File: src/rtl/ws2822_program_sequencer_pkg.sv
// Shared types and constants for the WS2822 address-programming sequencer.
// FSM states, DMX frame geometry, address limit and programming-frame byte builder.
package ws2822_prog_pkg;

   typedef enum logic [3:0] {
      ST_IDLE     = 4'd0,
      ST_PWR_ON   = 4'd1,
      ST_DATA_LOW = 4'd2,
      ST_BREAK    = 4'd3,
      ST_MAB      = 4'd4,
      ST_TX       = 4'd5,
      ST_HOLD     = 4'd6,
      ST_PWR_OFF  = 4'd7,
      ST_PWR_ON2  = 4'd8,
      ST_DONE     = 4'd9
   } state_e;

   localparam logic [7:0]  PKG_START_CODE = 8'hA0;
   localparam int unsigned FRAME_BYTES    = 3;
   localparam int unsigned BITS_PER_BYTE  = 11;
   localparam int unsigned ADDR_MAX       = 512;

   // A zero-length phase still lasts one cycle: timers count N-1 down to 0.
   function automatic int unsigned load_val(input int unsigned n);
      return (n == 0) ? 0 : n - 1;
   endfunction

   // Byte 2 carries the inverted upper address bits in its low nibble.
   function automatic logic [7:0] frame_byte(input logic [1:0]  idx,
                                             input logic [11:0] addr,
                                             input logic [7:0]  start_code);
      case (idx)
         2'd0:    return start_code;
         2'd1:    return addr[7:0];
         default: return {4'hF, ~addr[11:8]};
      endcase
   endfunction

endpackage

File: src/rtl/ws2822_program_sequencer_if.sv
// Host/fixture signal bundle for the WS2822 programming sequencer.
// master = host register block side, slave = sequencer side.
interface ws2822_program_sequencer_if;
   logic [15:0] address;
   logic        program_strobe;
   logic        busy;
   logic        done;
   logic        error;
   logic        power_en;
   logic        data_pin;
   logic        address_pin;

   modport master (
      output address, program_strobe,
      input  busy, done, error, power_en, data_pin, address_pin
   );

   modport slave (
      input  address, program_strobe,
      output busy, done, error, power_en, data_pin, address_pin
   );
endinterface

File: src/rtl/ws2822_program_sequencer_dmx_byte_tx.sv
// DMX byte serializer: start bit, 8 data bits LSB first, two stop bits.
// ready also rises in the final cycle of the last stop bit so bytes chain gap-free.
module dmx_byte_tx
   import ws2822_prog_pkg::*;
#(
   parameter int unsigned BIT_CYCLES = 48
) (
   input  logic       clk,
   input  logic       rst_n,
   input  logic       start,
   input  logic [7:0] data,
   output logic       tx,
   output logic       ready
);

   localparam logic [15:0] BIT_LD   = 16'(load_val(BIT_CYCLES));
   localparam logic [3:0]  LAST_BIT = 4'(BITS_PER_BYTE - 1);

   logic        r_busy;
   logic [10:0] r_shift;
   logic [15:0] r_cyc;
   logic [3:0]  r_bit;
   logic        w_last;

   assign w_last = r_busy && (r_cyc == 16'd0) && (r_bit == LAST_BIT);
   assign ready  = !r_busy || w_last;
   assign tx     = r_busy ? r_shift[0] : 1'b1;

   always_ff @(posedge clk or negedge rst_n) begin
      if (!rst_n) begin
         r_busy  <= 1'b0;
         r_shift <= '1;
         r_cyc   <= '0;
         r_bit   <= '0;
      end else if (start && ready) begin
         r_busy  <= 1'b1;
         r_shift <= {2'b11, data, 1'b0};
         r_cyc   <= BIT_LD;
         r_bit   <= '0;
      end else if (r_busy) begin
         if (r_cyc != 16'd0) begin
            r_cyc <= r_cyc - 16'd1;
         end else if (w_last) begin
            r_busy <= 1'b0;
         end else begin
            r_shift <= {1'b1, r_shift[10:1]};
            r_bit   <= r_bit + 4'd1;
            r_cyc   <= BIT_LD;
         end
      end
   end

endmodule

File: src/rtl/ws2822_program_sequencer.sv
// WS2822 address-programming sequencer: power on, data low, DMX frame, hold, power cycle.
// Optional macro WS2822_PROG_REPEAT_EN repeats BREAK/MAB/frame FRAME_REPEATS times.
module ws2822_program_sequencer
   import ws2822_prog_pkg::*;
#(
   parameter int unsigned BIT_CYCLES      = 48,
   parameter int unsigned BREAK_CYCLES    = 2112,
   parameter int unsigned MAB_CYCLES      = 144,
   parameter int unsigned SETTLE_CYCLES   = 1200000,
   parameter int unsigned DATA_LOW_CYCLES = 120000,
   parameter int unsigned HOLD_CYCLES     = 600000,
   parameter int unsigned OFF_CYCLES      = 1200000,
`ifdef WS2822_PROG_REPEAT_EN
   parameter int unsigned FRAME_REPEATS   = 3,
`endif
   parameter logic [7:0]  START_CODE      = PKG_START_CODE,
   parameter int unsigned CNT_W           = 24
) (
   input logic                       clk,
   input logic                       rst_n,
   ws2822_program_sequencer_if.slave bus
);

   localparam logic [3:0] S_IDLE     = 4'(ST_IDLE);
   localparam logic [3:0] S_PWR_ON   = 4'(ST_PWR_ON);
   localparam logic [3:0] S_DATA_LOW = 4'(ST_DATA_LOW);
   localparam logic [3:0] S_BREAK    = 4'(ST_BREAK);
   localparam logic [3:0] S_MAB      = 4'(ST_MAB);
   localparam logic [3:0] S_TX       = 4'(ST_TX);
   localparam logic [3:0] S_HOLD     = 4'(ST_HOLD);
   localparam logic [3:0] S_PWR_OFF  = 4'(ST_PWR_OFF);
   localparam logic [3:0] S_PWR_ON2  = 4'(ST_PWR_ON2);
   localparam logic [3:0] S_DONE     = 4'(ST_DONE);

   localparam logic [CNT_W-1:0] T_SETTLE = CNT_W'(load_val(SETTLE_CYCLES));
   localparam logic [CNT_W-1:0] T_DLOW   = CNT_W'(load_val(DATA_LOW_CYCLES));
   localparam logic [CNT_W-1:0] T_BREAK  = CNT_W'(load_val(BREAK_CYCLES));
   localparam logic [CNT_W-1:0] T_MAB    = CNT_W'(load_val(MAB_CYCLES));
   localparam logic [CNT_W-1:0] T_HOLD   = CNT_W'(load_val(HOLD_CYCLES));
   localparam logic [CNT_W-1:0] T_OFF    = CNT_W'(load_val(OFF_CYCLES));
   localparam logic [1:0]       N_BYTES  = 2'(FRAME_BYTES);

   logic [3:0]       r_state;
   logic [CNT_W-1:0] r_timer;
   logic [1:0]       r_byte_idx;
   logic [11:0]      r_addr;
   logic             r_error;
   logic             r_pwr_keep;

   logic             w_tmo;
   logic             w_addr_ok;
   logic             w_ready;
   logic             w_tx;
   logic             w_tx_start;
   logic             w_tx_done;
   logic             w_last_frame;
   logic [7:0]       w_byte;

`ifdef WS2822_PROG_REPEAT_EN
   localparam logic [7:0] LAST_REP = 8'(load_val(FRAME_REPEATS));
   logic [7:0] r_rep;
   assign w_last_frame = (r_rep == LAST_REP);
`else
   assign w_last_frame = 1'b1;
`endif

   assign w_tmo     = (r_timer == '0);
   assign w_addr_ok = (bus.address != 16'd0) && (bus.address <= 16'(ADDR_MAX));
   assign w_byte    = frame_byte(r_byte_idx, r_addr, START_CODE);

   // First byte is launched in the last MAB cycle so TX opens directly on the start bit.
   assign w_tx_start = w_ready && (r_byte_idx != N_BYTES) &&
                       (((r_state == S_MAB) && w_tmo) || (r_state == S_TX));
   assign w_tx_done  = (r_state == S_TX) && (r_byte_idx == N_BYTES) && w_ready;

   dmx_byte_tx #(
      .BIT_CYCLES (BIT_CYCLES)
   ) u_tx (
      .clk   (clk),
      .rst_n (rst_n),
      .start (w_tx_start),
      .data  (w_byte),
      .tx    (w_tx),
      .ready (w_ready)
   );

   always_ff @(posedge clk or negedge rst_n) begin
      if (!rst_n) begin
         r_state    <= S_IDLE;
         r_timer    <= '0;
         r_byte_idx <= '0;
         r_addr     <= '0;
         r_error    <= 1'b0;
         r_pwr_keep <= 1'b0;
`ifdef WS2822_PROG_REPEAT_EN
         r_rep      <= '0;
`endif
      end else begin
         r_error <= 1'b0;
         if (!w_tmo)
            r_timer <= r_timer - 1'b1;
         if (w_tx_start)
            r_byte_idx <= r_byte_idx + 2'd1;
         case (r_state)
            S_IDLE:
               if (bus.program_strobe) begin
                  if (w_addr_ok) begin
                     r_state <= S_PWR_ON;
                     r_timer <= T_SETTLE;
                     r_addr  <= bus.address[11:0];
`ifdef WS2822_PROG_REPEAT_EN
                     r_rep   <= '0;
`endif
                  end else begin
                     r_error <= 1'b1;
                  end
               end
            S_PWR_ON:
               if (w_tmo) begin
                  r_state <= S_DATA_LOW;
                  r_timer <= T_DLOW;
               end
            S_DATA_LOW:
               if (w_tmo) begin
                  r_state    <= S_BREAK;
                  r_timer    <= T_BREAK;
                  r_byte_idx <= '0;
               end
            S_BREAK:
               if (w_tmo) begin
                  r_state <= S_MAB;
                  r_timer <= T_MAB;
               end
            S_MAB:
               if (w_tmo)
                  r_state <= S_TX;
            S_TX:
               if (w_tx_done) begin
                  if (w_last_frame) begin
                     r_state <= S_HOLD;
                     r_timer <= T_HOLD;
                  end else begin
                     r_state    <= S_BREAK;
                     r_timer    <= T_BREAK;
                     r_byte_idx <= '0;
`ifdef WS2822_PROG_REPEAT_EN
                     r_rep      <= r_rep + 8'd1;
`endif
                  end
               end
            S_HOLD:
               if (w_tmo) begin
                  r_state <= S_PWR_OFF;
                  r_timer <= T_OFF;
               end
            S_PWR_OFF:
               if (w_tmo) begin
                  r_state <= S_PWR_ON2;
                  r_timer <= T_SETTLE;
               end
            S_PWR_ON2:
               if (w_tmo)
                  r_state <= S_DONE;
            S_DONE: begin
               r_state    <= S_IDLE;
               r_pwr_keep <= 1'b1;
            end
            default: r_state <= S_IDLE;
         endcase
      end
   end

   // Pin levels are decoded from state so an async reset drops them at once.
   always_comb begin
      bus.power_en    = 1'b0;
      bus.data_pin    = 1'b0;
      bus.address_pin = 1'b0;
      case (r_state)
         S_IDLE:     bus.power_en = r_pwr_keep;
         S_PWR_ON:   bus.power_en = 1'b1;
         S_DATA_LOW: begin bus.power_en = 1'b1; bus.address_pin = 1'b1; end
         S_BREAK:    begin bus.power_en = 1'b1; bus.address_pin = 1'b1; end
         S_MAB:      begin bus.power_en = 1'b1; bus.address_pin = 1'b1; bus.data_pin = 1'b1; end
         S_TX:       begin bus.power_en = 1'b1; bus.address_pin = 1'b1; bus.data_pin = w_tx; end
         S_HOLD:     begin bus.power_en = 1'b1; bus.address_pin = 1'b1; bus.data_pin = 1'b1; end
         S_PWR_ON2:  bus.power_en = 1'b1;
         S_DONE:     bus.power_en = 1'b1;
         default:    bus.power_en = 1'b0;
      endcase
   end

   assign bus.busy  = (r_state != S_IDLE) && (r_state != S_DONE);
   assign bus.done  = (r_state == S_DONE);
   assign bus.error = r_error;

endmodule

File: src/flat_wrapper.sv
// flat-port wrapper written by rule: the top's interface ports become plain ports
module ws2822_program_sequencer_flat import ws2822_prog_pkg::*;
#(
   parameter int unsigned BIT_CYCLES      = 48,
   parameter int unsigned BREAK_CYCLES    = 2112,
   parameter int unsigned MAB_CYCLES      = 144,
   parameter int unsigned SETTLE_CYCLES   = 1200000,
   parameter int unsigned DATA_LOW_CYCLES = 120000,
   parameter int unsigned HOLD_CYCLES     = 600000,
   parameter int unsigned OFF_CYCLES      = 1200000,

   parameter logic [7:0]  START_CODE      = PKG_START_CODE,
   parameter int unsigned CNT_W           = 24
)
  (clk, rst_n, bus_address, bus_program_strobe, bus_busy, bus_done, bus_error, bus_power_en, bus_data_pin, bus_address_pin);
  ws2822_program_sequencer_if bus_i ();
  input logic clk;
  input logic rst_n;
  input wire logic [$bits(bus_i.address)-1:0] bus_address;
  input wire logic [$bits(bus_i.program_strobe)-1:0] bus_program_strobe;
  output wire logic [$bits(bus_i.busy)-1:0] bus_busy;
  output wire logic [$bits(bus_i.done)-1:0] bus_done;
  output wire logic [$bits(bus_i.error)-1:0] bus_error;
  output wire logic [$bits(bus_i.power_en)-1:0] bus_power_en;
  output wire logic [$bits(bus_i.data_pin)-1:0] bus_data_pin;
  output wire logic [$bits(bus_i.address_pin)-1:0] bus_address_pin;
  assign bus_i.address = bus_address;
  assign bus_i.program_strobe = bus_program_strobe;
  assign bus_busy = bus_i.busy;
  assign bus_done = bus_i.done;
  assign bus_error = bus_i.error;
  assign bus_power_en = bus_i.power_en;
  assign bus_data_pin = bus_i.data_pin;
  assign bus_address_pin = bus_i.address_pin;
  ws2822_program_sequencer #(.BIT_CYCLES(BIT_CYCLES), .BREAK_CYCLES(BREAK_CYCLES), .MAB_CYCLES(MAB_CYCLES), .SETTLE_CYCLES(SETTLE_CYCLES), .DATA_LOW_CYCLES(DATA_LOW_CYCLES), .HOLD_CYCLES(HOLD_CYCLES), .OFF_CYCLES(OFF_CYCLES), .START_CODE(START_CODE), .CNT_W(CNT_W)) u_core (.clk(clk), .rst_n(rst_n), .bus(bus_i));
endmodule
File: config.mk
export PLATFORM = ihp-sg13g2
export DESIGN_NAME = ws2822_program_sequencer_flat
export DESIGN_NICKNAME = d
export VERILOG_FILES = /design/src/rtl/ws2822_program_sequencer_pkg.sv /design/src/rtl/ws2822_program_sequencer_if.sv /design/src/rtl/ws2822_program_sequencer_dmx_byte_tx.sv /design/src/rtl/ws2822_program_sequencer.sv /design/src/flat_wrapper.sv
export SDC_FILE = /design/constraint.sdc
export NUM_CORES = 1
export LEC_CHECK = 0
export BUFFER_PORTS_ARGS = -buffer_cell sg13g2_buf_2
export CAP_MARGIN = 0
export CORE_AREA = 20 20 153 156
export CTS_CLUSTER_DIAMETER = 120
export DETAILED_ROUTE_END_ITERATION = 12
export DIE_AREA = 0 0 173 176
export GPL_ROUTABILITY_DRIVEN = 0
export HOLD_SLACK_MARGIN = 0.03
export SYNTH_ARGS = -nofsm -noshare
export SYNTH_HDL_FRONTEND = slang
export SYNTH_SLANG_ARGS = --single-unit
File: constraint.sdc
create_clock -name clk -period 3.6 [get_ports clk]
set_input_delay 0.72 -clock clk [delete_from_list [all_inputs] [get_ports clk]]
set_output_delay 0.72 -clock clk [all_outputs]
set_load 0.1 [all_outputs]
**After elaboration in Yosys (flattened, before gate mapping)**

Index checks and enable logic that the tools add are counted.

- Logic and storage cells: 119
- Register bits after elaboration: 76
- Output and inout bits: 6
- Bits of input ports: 19

- Reduce and logical (&&, ||, !) cells: 29
- Order comparisons: 1
- Multiplexer cells: 47
- Bitwise logic cells: 1
- Add/subtract/negate cells: 4
- Equality and inequality tests: 27

Operators with widths:

| operator | number |
|---|---|
| $mux W24 | 8 |
| $pmux W24 S6 | 1 |
| $mux W16 | 4 |
| $mux W4 | 14 |
| $mux W11 | 4 |
| $pmux W4 S9 | 1 |
| $reduce_bool A16 Y1 | 2 |
| $logic_not A24 Y1 | 1 |
| $sub A24 B1 Y24 const B | 1 |
| $ne A2 B1 Y1 const B | 10 |
| $eq A4 B3 Y1 const B | 4 |
| $le A16 B10 Y1 const B | 1 |
| $logic_not A16 Y1 | 1 |
| $pmux W8 S2 | 1 |
| $sub A16 B1 Y16 const B | 1 |
| $eq A4 B4 Y1 const B | 3 |
| $logic_and A1 B1 Y1 | 10 |
| $reduce_and A10 Y1 | 1 |
| $mux W1 | 9 |
| $eq A4 B2 Y1 const B | 2 |
| $reduce_or A8 Y1 | 1 |
| $mux W2 | 3 |
| $ne A2 B2 Y1 const B | 3 |
| $reduce_and A3 Y1 | 2 |
| other kinds (18) | 21 |

**Depth between registers and ports, before layout**

Gate-level depths: netlist of the first run.

- Depth after elaboration: 9
- Mapped depth: 11
- Gate-level depth less buffers: 6

**By module**

From an unflattened synthesis of the first run, not the netlist that was laid out.

- Cells, all modules: 453
- Area, all modules: 7393.3 µm²

Modules (own cells, without submodules):

| module | times used | area an instance (µm²) | sequential area each (µm²) | cells each |
|---|---|---|---|---|
| ws2822_program_sequencer | 1 | 4619.2 | 2155.5 | 289 |
| dmx_byte_tx | 1 | 2774.1 | 1469.7 | 164 |

**Worst setup path after synthesis of the first run**

No wires, ideal clock.

- Path type: reg-to-output
- From: reg u_core.r_state[3]
- To: out bus_busy
- Buffers on the path: 1
- Stages on the path, launching flop included: 5
- Required time: 2880 ps
- Data arrival time: 1837 ps
- Path slack: 1043 ps
- Cell sequence: dfrbpq_1 buf_1 nor2b_1 nor2b_1 nor2_1

- Longest elaborated chain between the ends: 2
- Elaborated cells between the ends (all ways): 3
- Classes of those cells: eq/ne (1); reduce/logical (2)

Ends and longest elaborated chain:

| what | line | text |
|---|---|---|
| start: declaration | ws2822_program_sequencer.sv:43 | `logic [3:0] r_state;` |
| start signal: assignment | ws2822_program_sequencer.sv:89 | `r_state <= S_IDLE;` |
| start signal: assignment | ws2822_program_sequencer.sv:108 | `r_state <= S_PWR_ON;` |
| start signal: assignment | ws2822_program_sequencer.sv:120 | `r_state <= S_DATA_LOW;` |
| $ne A4 B4 Y1 / $reduce_bool A4 Y1 (equally long branches) | ws2822_program_sequencer.sv:192 | `assign bus.busy = (r_state != S_IDLE) && (r_state != S_DONE);` |
| $logic_and A1 B1 Y1 (*) | ws2822_program_sequencer.sv:192 |  |
| end: declaration | flat_wrapper.sv:21 | `output wire logic [$bits(bus_i.busy)-1:0] bus_busy;` |

Mark *: on every way between the ends. The rest lies on a longest branch, timed or not.

**Final worst setup path of the first run**

- From: reg u_core.r_state[2]
- To: out bus_power_en

- Longest elaborated chain between the ends: 3
- Elaborated cells between the ends (all ways): 11
- Classes of those cells: eq/ne (8); mux (1); reduce/logical (2)

Ends and longest elaborated chain:

| what | line | text |
|---|---|---|
| $eq A4 B4 Y1, or another cell as far along | ws2822_program_sequencer.sv:178 | `case (r_state)` |
| $reduce_or A8 Y1 (no source line) | - |  |
| $pmux W1 S2 (*) | ws2822_program_sequencer.sv:178 |  |
| end: declaration | flat_wrapper.sv:24 | `output wire logic [$bits(bus_i.power_en)-1:0] bus_power_en;` |

Marked as above.

==> results of run 1 <==
-- registers in the layout, summed over array words and instances (netlist names) --
signal,count
u_core.bus.error,1
u_core.r_addr,12
u_core.r_byte_idx,2
u_core.r_pwr_keep,1
u_core.r_state,4
u_core.r_timer,24
u_core.u_tx.r_bit,4
u_core.u_tx.r_busy,1
u_core.u_tx.r_cyc,16
u_core.u_tx.r_shift,9
-- cells by family after synthesis --
logic type | share of synthesized area
xor+xnor | 0.0398
simple gates | 0.207
compound gates | 0.138
flops | 0.497
buf+inv | 0.0612
mux | 0.0572
-- power by group through the flow --
stage	sequential [mW]	combinational [mW]	clock, mW
finish	1.19	0.229	0.561
global route	1.19	0.252	0.602
CTS	1.19	0.228	0.571
detailed placement	1.20	0.227	0
global placement	1.20	0.226	0
floorplan	1.20	0.159	0
-- synthesized netlist by cell type (6+ instances only) --
cell      number
a21o_1         7
a21oi_1       29
a22oi_1       12
and2_1         8
buf_1         15
dfrbpq_1      74
inv_1         28
mux2_1        23
nand2_1       28
nand2b_1      15
nand4_1       10
nor2_1        35
nor2b_1       12
nor3_1        14
nor4_1         6
o21ai_1       53
or2_1          9
or4_1          8
xnor2_1        9
xor2_1        11
-- worst min-delay path, cell delays in order (launching register included) --
cell and delay (ns):
dfrbpq_1 0.17, inv_1 0.04, nor2_1 0.04
-- how the worst max path moves through the flow --
stage                              to  depth (start not counted)
6_report                 bus_power_en                          4
5_1_grt        u_core.u_tx.r_shift[4]                          7
4_1_cts                  bus_power_en                          4
3_5_place_dp         u_core.r_addr[7]                          7
3_3_place_gp         u_core.r_addr[4]                          7
2_1_floorplan                bus_busy                          4
-- stage by stage --
step | worst slack, ns | hold slack, ns | utilization
2_1_floorplan | 1.04 | 0.255 | -
3_3_place_gp | 1.52 | 0.267 | 0.426
3_5_place_dp | 1.45 | 0.272 | 0.426
4_1_cts | 1.53 | 0.282 | 0.450
5_1_grt | 1.37 | 0.296 | 0.450
6_report | 1.54 | 0.279 | 0.450
-- final cells by class --
cell class | instances | share of cell area
clock buffer | 17 | 0.0497
clock inverter | 6 | 0.00414
inverter | 29 | 0.0203
multi-input combinational | 310 | 0.409
sequential | 74 | 0.460
timing repair buffer | 56 | 0.0571
-- layer usage --
layer   vias up  share of wire
Metal3       30           0.47
Metal2     1421           0.51
Metal1     1679              -
Metal4        0          0.013
Metal5        -              0
==> impl_metrics.toml, run 1 <==
[outcome]
status = "finished, violations left"
violations = "max-fanout violations"

[worst_setup_path]
critical_path_required_ns = 2.88
critical_path_arrival_ns = 1.34
rrSetupSlack_ns = 1.55
timing.rr.start = "u_core.u_tx.r_cyc[0]"
path_max_fanout = 7
critPathLaunch = "u_core.r_state[2]"
critPathLaunchType = "flip-flop"
crit_path_max_incr_delay_ns = 0.23
cp_top_family = "simple AND/OR/NAND/NOR gates"
critPathBufInv = 1
r2r_end = "u_core.u_tx.r_shift[7]"
reg2regPathDepth = 7
slowest_stage = "dfrbpq_1"
worstSetupEndpointType = "output pin"
crit_type = "flip-flop to output pin"
path_cells = "nor2_1 -> and2_1 -> a221oi_1 -> buf_2"

[layout]
fin_area_mm2 = 0.00788
layout.cells.non_filler = 492
drive_above_1_share = 0.0915
fillers = 1070
nets = 507
final_common_cell = "dfrbpq_1"
antenna_cells = 0
multiInputGateArea_mm2 = 0.00322
final_cell_mix = "dfrbpq_1, o21ai_1, nor2_1, inv_1, buf_1"
area_delta_synth_final_pct = 8.06
seqCellArea_mm2 = 0.00363

[yosys]
synth_area_leader_cell = "dfrbpq_1"
ys_types = 32
synth_seq_cells = 74
synthCells = 439
yosysSeqAreaShare = 0.497
synth_warnings = 1
yosysTopAreaCellShare = 0.497
synthTopCellsByArea = "dfrbpq_1, o21ai_1, mux2_1, a21oi_1, nor2_1"
syn_nets = 458
synth-main-ff-cell = "dfrbpq_1"
synth.avg_cell_area_um2 = 16.6
syn-cell-area_mm2 = 0.00730

[detailed_routing]
wl_um = 11900
wl_per_cell_um = 24.1
wl_metal3_um = 5620
drt_iter0_drc = 123
metal2Wirelength_um = 6090
metal4_length_um = 155
drc = 0
viasPerCell = 6.36
ant_nets = 0
vias = 3130
drtPass1Iterations = 4

[sta]
setup_violations = 0
setup_tns_ns = 0
rsz0062_at_grt = "no"
worstMarginPinSlew_ns = 0.638
slew_viol_final = 0
drv_fanout = 1
slew-limit-headroom = 0.745
final.min_clock_period_ns = 2.06
finClkSkew_ns = 0.00432
fmax_ghz = 0.485
finalHoldViolations = 0
finalCritPeriodShare = 0.573

[power]
clock_power_share = 0.284
internal_power_mw = 1.57
p_leak_nw = 637
power_frac_comb = 0.116
seqPwrFrac = 0.601
p_sw_uw = 404
p_sw_frac = 0.204
ir_drop_uv = 3740
power_density_mw_per_mm2 = 251
power_mw = 1.98

[clock_tree]
clock_sinks = 74
cts.clk_slew.worst_paths_ns = 0.04
holdBufCountCts = 0
cts_tree = "built"
clk_latency_ns = 0.33
cts-root-buf = "buf_4"
cts_made_buffers = 17
htree_levels = 4
ctsResizeCount = 0
clk_path_buf_depth = 2
post-cts-setup-buffers = 0

[grt]
grt_util_metal3 = 0.0920
use_metal2 = 0.129
grt_pass1_wl_um = 19300
metal4_usage = 0
grt_pass1_vias = 3219
grt_usage = 0.0542
grt.busiest_layer = "Metal2"
grt.overflow.total = 0
antenna_found_initial = 0
grt_max_degree = 17

[die]
die_w_um = 173
start_util = 0.416
n_tap_cell = 0
rows = 35
num_io_pins = 25
die_h_um = 176
coreArea_mm2 = 0.0175
die-area_mm2 = 0.0304

[worst_hold_path]
hold_end = "u_core.r_addr[11]"
hold_path.class = "flip-flop to flip-flop"
whs_path_depth = 2
min_from = "u_core.r_addr[11]"

[placed_design]
place_area_mm2 = 0.00746
io_buffers = 24
dp_hpwl_um = 9090
place_inst = 469

[run]
max_cap_viol_count = 0
(Power assumes the default switching activity.)
==> run 2, diff against run 1 <==
Clock period 3.6 ns to 2 ns, I/O delays scaled along.
==> run 2 against run 1 <==
Against the previous run: the run still ends with max-fanout violations unresolved; via count grew 1.6%; worst hold slack got worse by 0.016 ns; highest routed layer unchanged; die area unchanged; cell count is 1.0% higher; critical path type unchanged; clock power increased by 82%.
==> impl_metrics.toml, run 2 (synthesized netlist as in run 1, its figures left out) <==
[layout]
antenna_cells = 0
nets = 512
largestRegisters = "u_core.r_timer (24), u_core.u_tx.r_cyc (16), u_core.r_addr (12)"
final_common_cell = "dfrbpq_1"
fillers = 1075
final_cell_mix = "dfrbpq_1, o21ai_1, buf_1, nor2_1, inv_1"
drive_above_1_share = 0.0946
fin_area_mm2 = 0.00793
largest_register = "u_core.r_timer"
area_delta_synth_final_pct = 8.63
largest_reg_flops = 24

[worst_hold_path]
min_from = "bus_program_strobe"
whs_path_depth = 3
hold_path.class = "input port to flip-flop"
hold_end = "u_core.bus.error"

[sta]
setup_tns_ns = 0
finClkSkew_ns = 0.00642
worstMarginPinSlew_ns = 0.336
final.min_clock_period_ns = 1.77
drv_fanout = 1
rsz0062_at_grt = "no"
setup_violations = 0
finalHoldViolations = 0
slew-limit-headroom = 0.866
fmax_ghz = 0.565
fin_ws_ns = 0.231
slew_viol_final = 0
finalCritPeriodShare = 0.885

[worst_setup_path]
critical_path_required_ns = 1.60
critPathLaunchType = "flip-flop"
slowest_stage = "dfrbpq_1"
path_depth = 5
reg2regPathDepth = 6
r2r_end = "u_core.u_tx.r_shift[7]"
critPathBufInv = 2
rrSetupSlack_ns = 0.28
cp_top_family = "buffers and inverters"
path_cells = "buf_1 -> nor2b_1 -> nor2b_2 -> nor2_1 -> buf_2"
crit_type = "flip-flop to output pin"
critical_path_arrival_ns = 1.37
worstSetupEndpointType = "output pin"
timing.rr.start = "u_core.r_timer[0]"
crit_path_max_incr_delay_ns = 0.24
path_max_fanout = 8

[die]
coreArea_mm2 = 0.0175
die-area_mm2 = 0.0304
die_w_um = 173
n_tap_cell = 0
start_util = 0.416
die_h_um = 176
num_io_pins = 25
rows = 35

[detailed_routing]
ant_nets = 0
vias = 3181
metal2Wirelength_um = 6200
viasPerCell = 6.40
wl_metal3_um = 5760
drt_iter0_drc = 229
wl_um = 12100
drc = 0
wl_per_cell_um = 24.4
drtPass1Iterations = 4
metal4_length_um = 193

[clock_tree]
cts-root-buf = "buf_4"
clock_sinks = 74
post-cts-setup-buffers = 0
htree_levels = 4
cts_made_buffers = 17
holdBufCountCts = 0
ctsResizeCount = 0
clk_path_buf_depth = 2
cts_tree = "built"
cts.clk_slew.worst_paths_ns = 0.03
clk_latency_ns = 0.33

[placed_design]
place_area_mm2 = 0.00750
dp_hpwl_um = 9190
io_buffers = 24
place_ws_ns = 0.208

[grt]
grt_max_degree = 17
antenna_found_initial = 0
grt_pass1_wl_um = 19800
grt_pass1_vias = 3252
grt_usage = 0.0556
grt.overflow.total = 0

[run]
max_cap_viol_count = 0

[outcome]
violations = "max-fanout violations"
status = "finished, violations left"

[power]
p_leak_nw = 631
ir_drop_uv = 5910
power_density_mw_per_mm2 = 451
run 2: cell types whose count changed in the layout (fill, tap and decap cells not counted), sizes merged:
cell  change
buf       +5
run 2: routing by layer:
layer   up-vias  track usage  share of wire
Metal5        -            0              0
Metal4        0            0          0.016
Metal3       43       0.0931           0.47
Metal2     1447        0.134           0.51
Metal1     1691            -              -
run 2: area by class of cell:
cell class                 instances  area [um^2]  area share
clock buffer                      17          392      0.0495
clock inverter                     6         32.7     0.00412
inverter                          29          160      0.0201
multi-input combinational        310         3230       0.407
sequential                        74         3630       0.457
timing repair buffer              61          488      0.0616
run 2: power by group:
part,switching (mW),internal (mW)
Combinational,0.284,0.132
Clock,0.404,0.611
Sequential,0.0488,2.09
run 2: how the worst max path moves through the flow:
stage / start / to / slack (ns)
3_3_place_gp: bus_address[8] / u_core.r_timer[23] / 0.26
2_1_floorplan: u_core.r_state[1] / bus_power_en / 0.13
6_report: u_core.r_state[3] / bus_busy / 0.23
3_5_place_dp: bus_address[8] / u_core.r_timer[23] / 0.21
4_1_cts: u_core.r_state[3] / bus_busy / 0.22
5_1_grt: u_core.r_state[3] / bus_busy / 0.14
run 2: metrics by stage:
| step | hold WS (ns) | instances | total power [mW] | utilization |
|---|---|---|---|---|
| floorplan | 0.255 | 439 | 2.45 | - |
| global placement | 0.267 | 474 | 2.57 | 0.428 |
| detailed placement | 0.272 | 474 | 2.57 | 0.428 |
| CTS | 0.242 | 497 | 3.59 | 0.452 |
| global route | 0.238 | 497 | 3.69 | 0.452 |
| finish | 0.262 | 497 | 3.57 | 0.452 |
run 2: worst reg2reg max path, stage delays in order (launching register included):
cell and delay, ns:
dfrbpq_1 0.21, or4_1 0.30, or4_1 0.23, or2_1 0.21, a221oi_1 0.21, buf_1 0.24, mux2_1 0.21
==> run 3, diff against run 2 <==
Settings changed: CORE_AREA 20 20 153 156 to 20 20 137 140, DIE_AREA 0 0 173 176 to 0 0 157 160, PLACE_DENSITY set to 0.74.
==> run 3 against run 2 <==
Against the previous run: the flow still finishes with violations (max-fanout violations); worst hold slack better by 0.0046 ns; clock skew about the same; flip-flop and latch count is the same; core utilization is 13 points higher; via count increased by 1.6%; register-to-register slack barely moved.
==> impl_metrics.toml, run 3 (synthesized netlist as in run 1, its figures left out) <==
[power]
ir_drop_uv = 5670
p_sw_uw = 732
p_sw_frac = 0.205
power_density_mw_per_mm2 = 449
p_leak_nw = 397
power_frac_comb = 0.117
power_mw = 3.57
clock_power_share = 0.283
seqPwrFrac = 0.600
internal_power_mw = 2.83

[detailed_routing]
viasPerCell = 6.49
drtPass1Iterations = 4
drt_iter0_drc = 161
wl_per_cell_um = 24.0
drc = 0
vias = 3231
wl_um = 11900
ant_nets = 0

[sta]
drv_fanout = 1
finalCritPeriodShare = 0.854
slew_viol_final = 0
fmax_ghz = 0.585
rsz0062_at_grt = "no"
setup_violations = 0
finClkSkew_ns = 0.00617
worstMarginPinSlew_ns = 0.373
final.min_clock_period_ns = 1.71
slew-limit-headroom = 0.851
setup_tns_ns = 0
finalHoldViolations = 0

[die]
coreArea_mm2 = 0.0137
start_util = 0.534
die_w_um = 157
n_tap_cell = 0
die-area_mm2 = 0.0251
die_h_um = 160
rows = 31
num_io_pins = 25

[worst_hold_path]
hold_path.class = "input port to flip-flop"

[worst_setup_path]
cp_top_family = "simple AND/OR/NAND/NOR gates"
crit_path_max_incr_delay_ns = 0.30
crit_type = "flip-flop to flip-flop"
critical_path_arrival_ns = 1.92
path_max_fanout = 8
worstSetupEndpointType = "flip-flop"
slowest_stage = "or4_1"
critPathLaunchType = "flip-flop"
critical_path_required_ns = 2.22
path_cells = "or4_1 -> or4_1 -> or2_1 -> a221oi_1 -> buf_4 -> mux2_1"
critPathBufInv = 1
path_common_cell = "or4_1"

[clock_tree]
post-cts-setup-buffers = 0
cts.clk_slew.worst_paths_ns = 0.03
cts_made_buffers = 17
cts_tree = "built"
holdBufCountCts = 0
clk_path_buf_depth = 2
ctsResizeCount = 0
clk_latency_ns = 0.34
cts-root-buf = "buf_4"
clock_sinks = 74
htree_levels = 4

[layout]
multiInputGateArea_mm2 = 0.00323
area_delta_synth_final_pct = 8.95
antenna_cells = 0
final_common_cell = "dfrbpq_1"
largest_reg_flops = 24
nets = 513
layout.cells.non_filler = 498
seqCellArea_mm2 = 0.00363
largestRegisters = "u_core.r_timer (24), u_core.u_tx.r_cyc (16), u_core.r_addr (12)"
drive_above_1_share = 0.100
fillers = 740
final_cell_mix = "dfrbpq_1, o21ai_1, nor2_1, inv_1, buf_1"
largest_register = "u_core.r_timer"

[placed_design]
io_buffers = 24
dp_hpwl_um = 9100
place_inst = 475

[outcome]
status = "finished, violations left"
violations = "max-fanout violations"

[grt]
grt_usage = 0.0680
grt.overflow.total = 0
grt_max_degree = 17
antenna_found_initial = 0
grt_pass1_vias = 3381
grt_pass1_wl_um = 19900

[run]
max_cap_viol_count = 0
[run 3: changes by cell type in the layout (fill, tap and decap cells not counted), sizes merged]
cell,change
buf,+1
[run 3: stage by stage]
stage	setup WS, ns	instance area [um^2]	hold slack, ns	utilization
after floorplan	0.128	7300	0.255	-
after global placement	0.289	7520	0.270	0.551
after detailed placement	0.260	7520	0.268	0.551
after CTS	0.271	7950	0.256	0.582
after global routing	0.177	7950	0.241	0.582
final	0.292	7950	0.267	0.582
[run 3: final cells by class]
class | count | share of cell area
repair buffers | 62 | 0.0644
clock inverters | 6 | 0.00411
multi-input cells | 310 | 0.406
clock buffers | 17 | 0.0493
inverters | 29 | 0.0201
flip-flops and latches | 74 | 0.456
[run 3: power groups by stage]
| stage | Combinational, mW | Sequential [mW] | Clock [mW] |
|---|---|---|---|
| finish | 0.417 | 2.14 | 1.01 |
| global route | 0.456 | 2.15 | 1.09 |
| CTS | 0.415 | 2.14 | 1.02 |
| detailed placement | 0.413 | 2.16 | 0 |
| global placement | 0.405 | 2.16 | 0 |
| floorplan | 0.287 | 2.16 | 0 |
[run 3: per-layer routing]
layer,wire length [um],vias up,global-route usage
Metal4,256,4,0
Metal1,-,1695,-
Metal3,5460,55,0.115
Metal5,24,-,0
Metal2,6190,1477,0.162
[run 3: final timing paths]
kind	start	end	slack, ns	depth (start not counted)
max reg2reg	u_core.r_timer[0]	u_core.u_tx.r_shift[7]	0.29	6
max	u_core.r_timer[0]	u_core.u_tx.r_shift[7]	0.29	6
min reg2reg	u_core.r_addr[11]	u_core.r_addr[11]	0.28	2
min	bus_address[6]	u_core.r_addr[6]	0.27	2
max in group asynchronous	rst_n	u_core.r_pwr_keep	1.19	3
min in group asynchronous	rst_n	u_core.r_timer[18]	0.29	1
